<file path="src/rtl/fp_toi_seq.sv">
// Issue/retire sequencer for FSTOI/FDTOI. Steers each accepted request to the
// single or double converter, tracks it through a private 6-stage tag pipe,
// and collects results in issue order into a credit-managed result FIFO.
module fp_toi_seq #(
  parameter int unsigned TID_W = 5,
  parameter int unsigned DEPTH = 8
) (
  input  logic             clk,
  input  logic             rst,
  input  logic             req_valid,
  output logic             req_ready,
  input  logic             req_dbl,
  input  logic [TID_W-1:0] req_tid,
  input  logic [63:0]      req_op,
  output logic             s_en,
  output logic [31:0]      s_din,
  input  logic [31:0]      s_dout,
  input  logic             s_rdy,
  input  logic             s_ovf,
  input  logic             s_inv,
  output logic             d_en,
  output logic [63:0]      d_din,
  input  logic [31:0]      d_dout,
  input  logic             d_rdy,
  input  logic             d_ovf,
  input  logic             d_inv,
  output logic             res_valid,
  input  logic             res_ready,
  output logic [TID_W-1:0] res_tid,
  output logic [31:0]      res_data,
  output logic [4:0]       res_cexc,
  output logic             err
);

  localparam int unsigned PW = $clog2(DEPTH);
  localparam int unsigned CW = PW + 1;
  // Wide enough for fifo_count + inflight (at most DEPTH + 6).
  localparam int unsigned SW = CW + 1;
  localparam int unsigned NSTG = 6;

  logic                acc;
  logic [2:0]          inflight;
  logic [NSTG-1:0]     tag_v_q;
  logic [NSTG-1:0]     tag_dbl_q;
  logic [TID_W-1:0]    tag_tid_q [NSTG];

  logic [31:0]         mem_data_q [DEPTH];
  logic [TID_W-1:0]    mem_tid_q  [DEPTH];
  logic [4:0]          mem_cexc_q [DEPTH];
  logic [PW-1:0]       wr_ptr_q;
  logic [PW-1:0]       rd_ptr_q;
  logic [CW-1:0]       count_q;

  logic                push;
  logic                pop;
  logic [31:0]         push_data;
  logic [4:0]          push_cexc;
  logic                rdy_bad;
  logic                mask_q;
  logic                err_q;

  // Credit from registered state only, then issue steering.
  always_comb begin
    inflight = '0;
    for (int i = 0; i < NSTG; i++) begin
      inflight = inflight + {2'b00, tag_v_q[i]};
    end
    req_ready = (SW'(count_q) + SW'(inflight)) < SW'(DEPTH);
    // Nothing issues while the converters are held in reset.
    acc   = req_valid & req_ready & ~rst;
    s_en  = acc & ~req_dbl;
    d_en  = acc & req_dbl;
    s_din = req_op[31:0];
    d_din = req_op;
  end

  // Tag pipe mirrors the converter latency; stage 6 (index 5) is the retire point.
  always_ff @(posedge clk or posedge rst) begin
    if (rst) begin
      tag_v_q   <= '0;
      tag_dbl_q <= '0;
      for (int i = 0; i < NSTG; i++) begin
        tag_tid_q[i] <= '0;
      end
    end else begin
      tag_v_q      <= {tag_v_q[NSTG-2:0], acc};
      tag_dbl_q    <= {tag_dbl_q[NSTG-2:0], req_dbl};
      tag_tid_q[0] <= req_tid;
      for (int i = 1; i < NSTG; i++) begin
        tag_tid_q[i] <= tag_tid_q[i-1];
      end
    end
  end

  // FIFO head outputs; data fields read as zero while empty.
  always_comb begin
    res_valid = (count_q != '0);
    res_data  = res_valid ? mem_data_q[rd_ptr_q] : '0;
    res_tid   = res_valid ? mem_tid_q[rd_ptr_q]  : '0;
    res_cexc  = res_valid ? mem_cexc_q[rd_ptr_q] : '0;
    err       = err_q;
  end

  // Retire selection and converter rdy cross-check.
  always_comb begin
    push      = tag_v_q[NSTG-1];
    pop       = res_valid & res_ready;
    push_data = tag_dbl_q[NSTG-1] ? d_dout : s_dout;
    // Overflow and NaN/inf both map to NV; the other flags never assert.
    push_cexc = {tag_dbl_q[NSTG-1] ? (d_inv | d_ovf) : (s_inv | s_ovf), 4'b0000};
    rdy_bad   = (s_rdy != (tag_v_q[NSTG-1] & ~tag_dbl_q[NSTG-1])) |
                (d_rdy != (tag_v_q[NSTG-1] &  tag_dbl_q[NSTG-1]));
  end

  // Result storage; contents need no reset since the head is masked when empty.
  always_ff @(posedge clk) begin
    if (push) begin
      mem_data_q[wr_ptr_q] <= push_data;
      mem_tid_q[wr_ptr_q]  <= tag_tid_q[NSTG-1];
      mem_cexc_q[wr_ptr_q] <= push_cexc;
    end
  end

  // FIFO pointers and occupancy; credit guarantees no push when full.
  always_ff @(posedge clk or posedge rst) begin
    if (rst) begin
      wr_ptr_q <= '0;
      rd_ptr_q <= '0;
      count_q  <= '0;
    end else begin
      if (push) wr_ptr_q <= wr_ptr_q + PW'(1);
      if (pop)  rd_ptr_q <= rd_ptr_q + PW'(1);
      case ({push, pop})
        2'b10:   count_q <= count_q + CW'(1);
        2'b01:   count_q <= count_q - CW'(1);
        default: count_q <= count_q;
      endcase
    end
  end

  // Sticky protocol error; converter rdy is undefined in the first cycle out of reset.
  always_ff @(posedge clk or posedge rst) begin
    if (rst) begin
      mask_q <= 1'b1;
      err_q  <= 1'b0;
    end else begin
      mask_q <= 1'b0;
      if (!mask_q && rdy_bad) err_q <= 1'b1;
    end
  end

endmodule

</file>
<file path="config.mk">
export PLATFORM = ihp-sg13g2
export DESIGN_NAME = fp_toi_seq
export DESIGN_NICKNAME = d
export VERILOG_FILES = /design/src/rtl/fp_toi_seq.sv
export SDC_FILE = /design/constraint.sdc
export NUM_CORES = 1
export LEC_CHECK = 0
export BUFFER_PORTS_ARGS = -buffer_cell sg13g2_buf_2
export CAP_MARGIN = 20
export CORE_MARGIN = 17
export CORE_UTILIZATION = 58
export CTS_BUF_LIST = sg13g2_buf_4 sg13g2_buf_8
export CTS_CLUSTER_DIAMETER = 80
export DETAILED_ROUTE_END_ITERATION = 7
export HOLD_SLACK_MARGIN = 0.15
export PLACE_DENSITY = 0.83
export SETUP_SLACK_MARGIN = 0.4
export SYNTH_ARGS = -nofsm -noshare
export SYNTH_HDL_FRONTEND = slang
export SYNTH_SLANG_ARGS = --single-unit
</file>
<file path="constraint.sdc">
create_clock -name clk -period 1.8 [get_ports clk]
set_clock_uncertainty 0.2 [all_clocks]
set_input_delay 0.09 -clock clk [delete_from_list [all_inputs] [get_ports clk]]
set_output_delay 0.09 -clock clk [all_outputs]
set_load 0.005 [all_outputs]
</file>
==> out/qor.csv, run 1 <==
metric,value,unit
period_needed,2.058,ns
cts_buffer_depth,3,
antennaDiodeCount,0,
rows,59,
gp_congestion,0.5058,
die-area,68080,µm²
clk_pin_slew,0.04,ns
via_per_inst,7.404,
drt_first_pass_iters,5,
instances_no_fill,2505,
timing.final.hold_violations,0,
grt.overflow.total,0,
num_vias,18550,
tap-cell-count,0,
cts_tree,built,
ant_nets,0,
dp.cells,1905,
avgSynthCellArea,19.87,µm²
grt_pass1_wl,130100,µm
grtUsageTotal,0.1652,
maxSlewHeadroom,0.8016,
cts_root_buf,buf_8,
start_kind,register,
drc_errors,0,
synth_cell_types,34,
slew_viol_final,0,
fin_util,0.9204,
cts-buffers-inserted,54,
synth_xor_area_frac,0.005832,
fmax,0.4859,GHz
rsz0062_at_grt,yes,
status,"complete, but fails checks",
antenna_found_initial,0,
arrival,1.77,ns
min_path_type,reg -> reg,
fill_cells,862,
htree_levels,3,
maxCapViolCount,0,
drive_above_1_share,0.2439,
drt-total-wl,117100,µm
wl_metal2,53430,µm
violations,setup timing,
grt_pass1_vias,15810,
worstPathRequired,1.51,ns
vdd_drop_max,21.96,mV
final_common_cell,dlygate4sd3_1,
clock_latency,0.31,ns
die-width,260.9,µm
finalCritPeriodShare,1.143,
drv_fanout,0,
syn_to_final_growth,55.71,%
ys_seq_area_frac,0.5872,
clkSinkCount,358,
dp_hpwl,40250,µm
wl_metal3,40840,µm
synth-compound-area-share,0.1072,
path_class,reg -> out,
pin_count,287,
leakage,895.0,nW
worstMarginPinSlew,0.4975,ns
core_region_area,50530,µm²
setup_violations,3,
synthMuxAreaShare,0.1274,
netlist_area,29870,µm²
wl_metal4,22360,µm
synth-seq-cells,358,
syn_inst,1503,
routedWlPerCell,46.73,µm
layout_common_cells,"425 x dlygate4sd3_1, 347 x dfrbpq_1, 305 x tiehi, 195 x buf_2, 135 x a21oi_1",
synthSimpleGateAreaFrac,0.1110,
ys_warn_count,1,
synth_comb_area_leader,multiplexers,
fin_nets,2647,
port_buffers,122,
initial_core_util,0.5911,
worstPathMaxFanout,7,
powerDensity,822.8,nW/µm²
die_h,260.9,µm
grt_max_degree,9,
fin_ws,-0.2579,ns
cp-end-kind,primary output,
drtIter0Drc,2382,
-- state kept, by name, summed over array words and instances, names as in the netlist --
| signal | flops |
|---|---|
| mask_q | 1 |
| tag_tid_q | 30 |
| tag_v_q | 6 |
| mem_data_q | 256 |
| mem_tid_q | 40 |
| rd_ptr_q | 3 |
| err | 1 |
| tag_dbl_q | 6 |
| mem_cexc_q | 8 |
| wr_ptr_q | 3 |
| count_q | 4 |
-- Yosys cell counts, drive strengths merged --
cell type,count,area share
a221oi,1,0.00049
a21oi,240,0.073
xnor2,7,0.0034
and4,1,0.00049
nor2b,34,0.010
nand4,4,0.0015
o21ai,105,0.032
buf,221,0.059
nor3,7,0.0021
nor4,2,0.0011
tielo,1,0.00024
a22oi,4,0.0015
and2,1,0.00030
nand2,142,0.035
mux4,76,0.097
tiehi,1,0.00024
xor2,5,0.0024
inv,9,0.0016
or4,2,0.00097
nand2b,42,0.013
a21o,1,0.00043
or2,1,0.00030
dfrbpq,358,0.59
and3,2,0.00085
mux2,50,0.030
nand3b,1,0.00043
nor2,178,0.043
nand3,7,0.0021
-- what timing repair did --
| item | in CTS | in global routing |
|---|---|---|
| setup buffers | 35 | 81 |
| hold buffers | 400 | 26 |
| gates resized for setup | 199 | 385 |
| hold endpoints to repair | 468 | 25 |
| pin swaps | 47 | 45 |
| endpoints found under the setup margin | 327 | 347 |
-- metal layers --
| layer | part of all wire | global-route usage | up-vias |
|---|---|---|---|
| Metal5 | 0.0037 | 0 | - |
| Metal3 | 0.35 | 0.2056 | 2214 |
| Metal4 | 0.19 | 0.02932 | 74 |
| Metal1 | - | - | 7134 |
| Metal2 | 0.46 | 0.4571 | 9125 |
-- metrics by stage --
stage	setup TNS (ns)	area, µm²	hold slack (ns)	setup WS [ns]	total power, mW
3_5_place_dp	0	33070	-0.01998	0.1523	24.54
6_report	-0.7437	46510	0.05148	-0.2579	38.27
3_3_place_gp	0	33070	-0.01998	0.2623	24.07
4_1_cts	0	42490	-0.005898	0.01159	32.94
5_1_grt	-0.9911	46510	0.05118	-0.3108	39.04
2_1_floorplan	0	32100	-0.07777	0.4530	21.77
-- report_power, final --
part	internal, mW	switching, mW	total, mW
clock	2.35	2.43	4.78
combinational	9.36	7.19	16.6
sequential	15.1	1.84	16.9
-- critical path, cell delays in order, from the launching register on --
cell,delay (ns)
dfrbpq_1,0.26
buf_1,0.18
o21ai_1,0.21
and3_1,0.19
a22oi_1,0.10
a221oi_1,0.22
buf_2,0.17
nor2_1,0.06
buf_2,0.09
-- kinds of logic after synthesis --
group | count (synthesis)
and+or+nand+nor | 424
DFF | 358
AOI/OAI and AO/OA | 351
buffers and inverters | 230
muxes | 126
xor gates and xnor gates | 12
other | 2
-- path summary, 6_finish.rpt --
| check | start | endpoint | slack, ns | cells after the start |
|---|---|---|---|---|
| max in group asynchronous | rst | tag_tid_q[29] | 0.54 | 5 |
| hold / removal | tag_v_q[0] | tag_v_q[1] | 0.05 | 0 |
| min in group asynchronous | rst | tag_v_q[0] | 0.25 | 3 |
| hold reg to reg | tag_v_q[0] | tag_v_q[1] | 0.05 | 0 |
| setup / recovery | tag_v_q[1] | req_ready | -0.26 | 8 |
| setup reg to reg | tag_v_q[1] | tag_v_q[0] | 0.03 | 8 |
-- area by class of cell --
class,count,area [µm²],share of cell area
clock inverter,1,7.258,0.0001561
timing repair buffer,858,13890,0.2987
multi-input combinational,913,11390,0.2448
clock buffer,57,1344,0.02891
sequential,358,17560,0.3775
inverter,9,76.20,0.001639
tie,309,2243,0.04822
Power figures use the tool's default switching activity.
==> run 2, diff against run 1 <==
--- a/config.mk
+++ b/config.mk
@@ -7,13 +7,12 @@
 export LEC_CHECK = 0
 export BUFFER_PORTS_ARGS = -buffer_cell sg13g2_buf_2
 export CAP_MARGIN = 20
-export CORE_MARGIN = 17
-export CORE_UTILIZATION = 58
+export CORE_UTILIZATION = 50
 export CTS_BUF_LIST = sg13g2_buf_4 sg13g2_buf_8
 export CTS_CLUSTER_DIAMETER = 80
 export DETAILED_ROUTE_END_ITERATION = 7
 export HOLD_SLACK_MARGIN = 0.15
-export PLACE_DENSITY = 0.83
+export PLACE_DENSITY = 0.73
 export SETUP_SLACK_MARGIN = 0.4
 export SYNTH_ARGS = -nofsm -noshare
 export SYNTH_HDL_FRONTEND = slang
==> run 2 against run 1 <==
Net effect: the flow finishes with violations (hold timing); global-route usage fell by 5.1 points; final cell count fell by 1.9%; via count fell by 20%; critical path type unchanged; largest power group unchanged.
==> out/qor.csv, run 2 (synthesized netlist as in run 1, its figures left out) <==
metric,value,unit
fill_cells,2081,
path_common_cell,buf_2,
antenna_found_initial,0,
clkSinkCount,358,
instances_no_fill,2458,
via_per_inst,6.019,
r2r_cells,9,
powerDensity,791.7,nW/µm²
die-width,279.4,µm
grt.overflow.total,0,
critical-path-top-delay-family,buffers and inverters,
status,"complete, but fails checks",
arrival,1.48,ns
rows,64,
htree_levels,3,
path_class,reg -> out,
initial_core_util,0.5063,
regMostFlops,mem_data_q,
drt-total-wl,76100,µm
violations,hold timing,
final_common_cell,dlygate4sd3_1,
drv_fanout,0,
maxSlewHeadroom,0.8087,
finalCritPeriodShare,0.9845,
timing.final.hold_violations,5,
leakage,1412,nW
core_region_area,58990,µm²
grt_max_degree,9,
slew_viol_final,0,
period_needed,1.772,ns
min_path_type,in -> async,
path_cells,"buf_1, inv_2, nand4_1, nand3_1, a22oi_1, a221oi_1, buf_2, nor3_2, buf_2",
cts_root_buf,buf_8,
antennaDiodeCount,0,
pin_count,287,
reg2reg_to,tag_v_q[0],
num_vias,14800,
dp_hpwl,40510,µm
grt_pass1_wl,105500,µm
r2r_start,count_q[1],
placed_area,32990,µm²
worstPathMaxFanout,8,
die-area,78070,µm²
max_stage_delay,0.21,ns
hold_ws,-0.1288,ns
port_buffers,122,
fin_nets,2599,
grt_pass1_vias,14510,
largest_register_ffs,256,
start_kind,register,
grtUsageTotal,0.1140,
cts-buffers-inserted,54,
tns,0,ns
worstPathRequired,1.51,ns
rsz0062_at_grt,yes,
final_area,44260,µm²
routedWlPerCell,30.96,µm
maxCapViolCount,0,
slowest_stage,dfrbpq_1,
clock_latency,0.29,ns
syn_to_final_growth,48.20,%
layout_common_cells,"448 x dlygate4sd3_1, 346 x dfrbpq_1, 305 x tiehi, 176 x a21oi_1",
fmax,0.5643,GHz
total_power,35.04,mW
cts_buffer_depth,3,
worstMarginPinSlew,0.4796,ns
worst-path-buf-inv,4,
drc_errors,0,
drt_first_pass_iters,5,
gp_congestion,0.4851,
drive_above_1_share,0.1794,
multi_input_area,11000,µm²
register_area,17560,µm²
setup_violations,0,
reg2reg_setup_slack,0.34,ns
drtIter0Drc,1083,
vdd_drop_max,17.21,mV
dp.cells,1896,
cts_tree,built,
ant_nets,0,
die_h,279.4,µm
clk_pin_slew,0.04,ns
tap-cell-count,0,
cp-end-kind,primary output,
reg.largest.list,"mem_data_q (256), mem_tid_q (40), tag_tid_q (30)",
run 2: cell types whose count changed in the layout (fill, tap and decap cells not counted), sizes merged:
cell	before	now
dlygate4sd3	425	448
buf	489	419
dlygate4sd2	1	0
inv	10	11
run 2: where the power goes:
group / total [mW] / internal, mW / switching [mW]
Clock: 4.38 / 2.34 / 2.04
Sequential: 16.4 / 15.1 / 1.25
Combinational: 14.3 / 8.94 / 5.37
run 2: worst max-delay path by stage:
stage	from	endpoint	slack, ns	cells past startpoint
floorplan	tag_v_q[0]	d_en	0.45	7
global placement	tag_dbl_q[5]	mem_data_q[6][13]	0.23	6
detailed placement	count_q[0]	s_en	0.17	7
CTS	tag_v_q[0]	s_en	0.008	8
global route	tag_v_q[0]	d_en	-0.13	8
finish	count_q[1]	s_en	0.03	9
run 2: layout make-up:
| cell class | count | share of cell area |
|---|---|---|
| clock buffers | 57 | 0.03038 |
| repair buffers | 810 | 0.2718 |
| clock inverters | 2 | 0.0002460 |
| inverters | 9 | 0.001599 |
| multi-input cells | 913 | 0.2486 |
| flip-flops and latches | 358 | 0.3967 |
| tie cells | 309 | 0.05067 |
run 2: per-stage QoR:
stage / setup slack, ns / utilization
6_report: 0.02789 / 0.7503
5_1_grt: -0.1325 / 0.7503
4_1_cts: 0.008395 / 0.7206
3_5_place_dp: 0.1718 / 0.5593
3_3_place_gp: 0.2298 / 0.5593
2_1_floorplan: 0.4530 / -
run 2: timing repair:
action | in CTS | in global routing
hold buffers | 398 | 50
endpoints found under the setup margin | 283 | 239
setup buffers | 32 | 23
endpoints found under the hold margin | 474 | 54
pin swaps | 35 | 25
gates resized for setup | 217 | 106
run 2: routing by layer:
metal / vias to the layer above / GRT usage / routed length, µm
Metal1: 7070 / - / -
Metal2: 7107 / 0.3079 / 42800
Metal3: 616 / 0.1606 / 28600
Metal4: 2 / 0.002763 / 4690
Metal5: - / 0 / 13
==> run 3, diff against run 2 <==
--- a/config.mk
+++ b/config.mk
@@ -12,7 +12,7 @@
 export CTS_CLUSTER_DIAMETER = 80
 export DETAILED_ROUTE_END_ITERATION = 7
 export HOLD_SLACK_MARGIN = 0.15
-export PLACE_DENSITY = 0.73
+export PLACE_DENSITY = 0.84
 export SETUP_SLACK_MARGIN = 0.4
 export SYNTH_ARGS = -nofsm -noshare
 export SYNTH_HDL_FRONTEND = slang
==> run 3 against run 2 <==
Net effect: the flow finishes with violations (setup timing); critical path type unchanged; critical endpoint is now d_en; first-iteration DRC count rose by 73%; sequential share of layout area decreased by 0.58 points; combinational power is 10% higher.
==> out/qor.csv, run 3 (synthesized netlist as in run 1, its figures left out) <==
metric,value,unit
wl_metal3,36760,µm
maxCapViolCount,0,
path_cells,"xor2_1, nand2_1, mux2_2, o21ai_1, a221oi_1, buf_2, nor3_2, buf_2",
multi_input_area,11020,µm²
cts_tree,built,
leakage,1430,nW
dp_hpwl,41060,µm
worstPathRequired,1.51,ns
grtUsageTotal,0.1336,
grt.overflow.total,0,
powerDensity,822.7,nW/µm²
status,"complete, but fails checks",
syn_to_final_growth,50.37,%
drive_above_1_share,0.1964,
regMostFlops,mem_data_q,
worstPathMaxFanout,5,
initial_core_util,0.5063,
tap-cell-count,0,
maxSlewHeadroom,0.8016,
routedWlPerCell,40.52,µm
drt_first_pass_iters,8,
die-area,78070,µm²
gp_congestion,0.4975,
antenna_found_initial,0,
vdd_drop_max,50.22,mV
num_vias,17000,
die_h,279.4,µm
path_class,reg -> out,
cts-buffers-inserted,54,
wl_metal4,13330,µm
min_path_type,reg -> reg,
fin_ws,-0.1773,ns
drv_fanout,0,
core_region_area,58990,µm²
die-width,279.4,µm
fill_cells,1840,
clk_pin_slew,0.04,ns
worstMarginPinSlew,0.4975,ns
reg.largest.list,"mem_data_q (256), mem_tid_q (40), tag_tid_q (30)",
cts_buffer_depth,3,
violations,setup timing,
placed_area,33110,µm²
setup_violations,3,
slowest_stage,xor2_1,
port_buffers,122,
htree_levels,3,
grt_max_degree,9,
register_area,17560,µm²
fin_util,0.7614,
layout_common_cells,"434 x dlygate4sd3_1, 347 x dfrbpq_1, 305 x tiehi, 174 x buf_2, 173 x a21oi_1",
path_common_cell,buf_2,
cts_root_buf,buf_8,
final_area,44910,µm²
fmax,0.5057,GHz
wl_metal2,49610,µm
grt_pass1_wl,121000,µm
slew_viol_final,0,
drc_errors,0,
ant_nets,0,
drt-total-wl,99840,µm
fin_nets,2606,
dr.max_layer_used,Metal5,
start_kind,register,
max_stage_delay,0.32,ns
rsz0062_at_grt,yes,
rows,64,
finalCritPeriodShare,1.099,
total_power,36.95,mW
grt_pass1_vias,15340,
cp-end-kind,primary output,
final_common_cell,dlygate4sd3_1,
timing.final.hold_violations,0,
antennaDiodeCount,0,
clkSinkCount,358,
pin_count,287,
via_per_inst,6.901,
drtIter0Drc,1869,
arrival,1.69,ns
largest_register_ffs,256,
period_needed,1.977,ns
reg2reg_setup_slack,0.14,ns
clock_latency,0.31,ns
-- run 3: changes by cell type in the layout (fill, tap and decap cells not counted), sizes merged --
| cell | change |
|---|---|
| dlygate4sd3 | -14 |
| dlygate4sd2 | +1 |
| buf | +20 |
| inv | -1 |
-- run 3: layer usage --
| layer | vias up | GRT usage |
|---|---|---|
| Metal5 | - | 0 |
| Metal4 | 35 | 0.01636 |
| Metal3 | 1482 | 0.1768 |
| Metal2 | 8431 | 0.3621 |
| Metal1 | 7056 | - |
-- run 3: worst paths after layout --
kind | from | end | cells past startpoint
worst max register to register | tag_v_q[5] | tag_v_q[0] | 8
worst max-delay path | tag_v_q[5] | d_en | 8
min in group asynchronous | rst | tag_tid_q[15] | 3
max in group asynchronous | rst | tag_tid_q[4] | 5
worst min register to register | mem_data_q[6][11] | mem_data_q[6][11] | 2
worst min-delay path | mem_data_q[6][11] | mem_data_q[6][11] | 2
-- run 3: layout make-up --
cell class / count / area share
flip-flops and latches: 358 / 0.3909
repair buffers: 817 / 0.2820
multi-input cells: 913 / 0.2455
tie cells: 309 / 0.04993
clock buffers: 57 / 0.02994
inverters: 9 / 0.001576
clock inverters: 1 / 0.0001616
-- run 3: timing repair --
item,in CTS,in global routing
hold buffers,399,36
gates cloned,0,0
setup endpoints to repair,279,334
setup buffers,34,38
gates resized for setup,179,219
endpoints found under the hold margin,465,34
pin swaps,30,31
-- run 3: critical path: cells and delay by family (launching register included) --
kind / cells / cell delay [ns]
mux: 1 / 0.17
flops: 1 / 0.23
buf+inv: 2 / 0.24
simple gates: 2 / 0.27
compound gates: 2 / 0.16
xor+xnor: 1 / 0.32
-- run 3: report_power, final --
group	switching, mW	internal, mW
clock network	2.20	2.34
logic	6.53	9.23
registers	1.54	15.1
total	10.3	26.7
-- run 3: metrics by stage --
stage / worst slack [ns] / setup TNS [ns] / instances / hold WS [ns]
6_report: -0.1773 / -0.5013 / 2464 / 0.1336
5_1_grt: -0.2615 / -0.7455 / 2464 / 0.1453
4_1_cts: 0.04905 / 0 / 2390 / -0.005631
3_5_place_dp: 0.1521 / 0 / 1899 / -0.01998
3_3_place_gp: 0.1381 / 0 / 1899 / -0.01998
2_1_floorplan: 0.4530 / 0 / 1810 / -0.07777
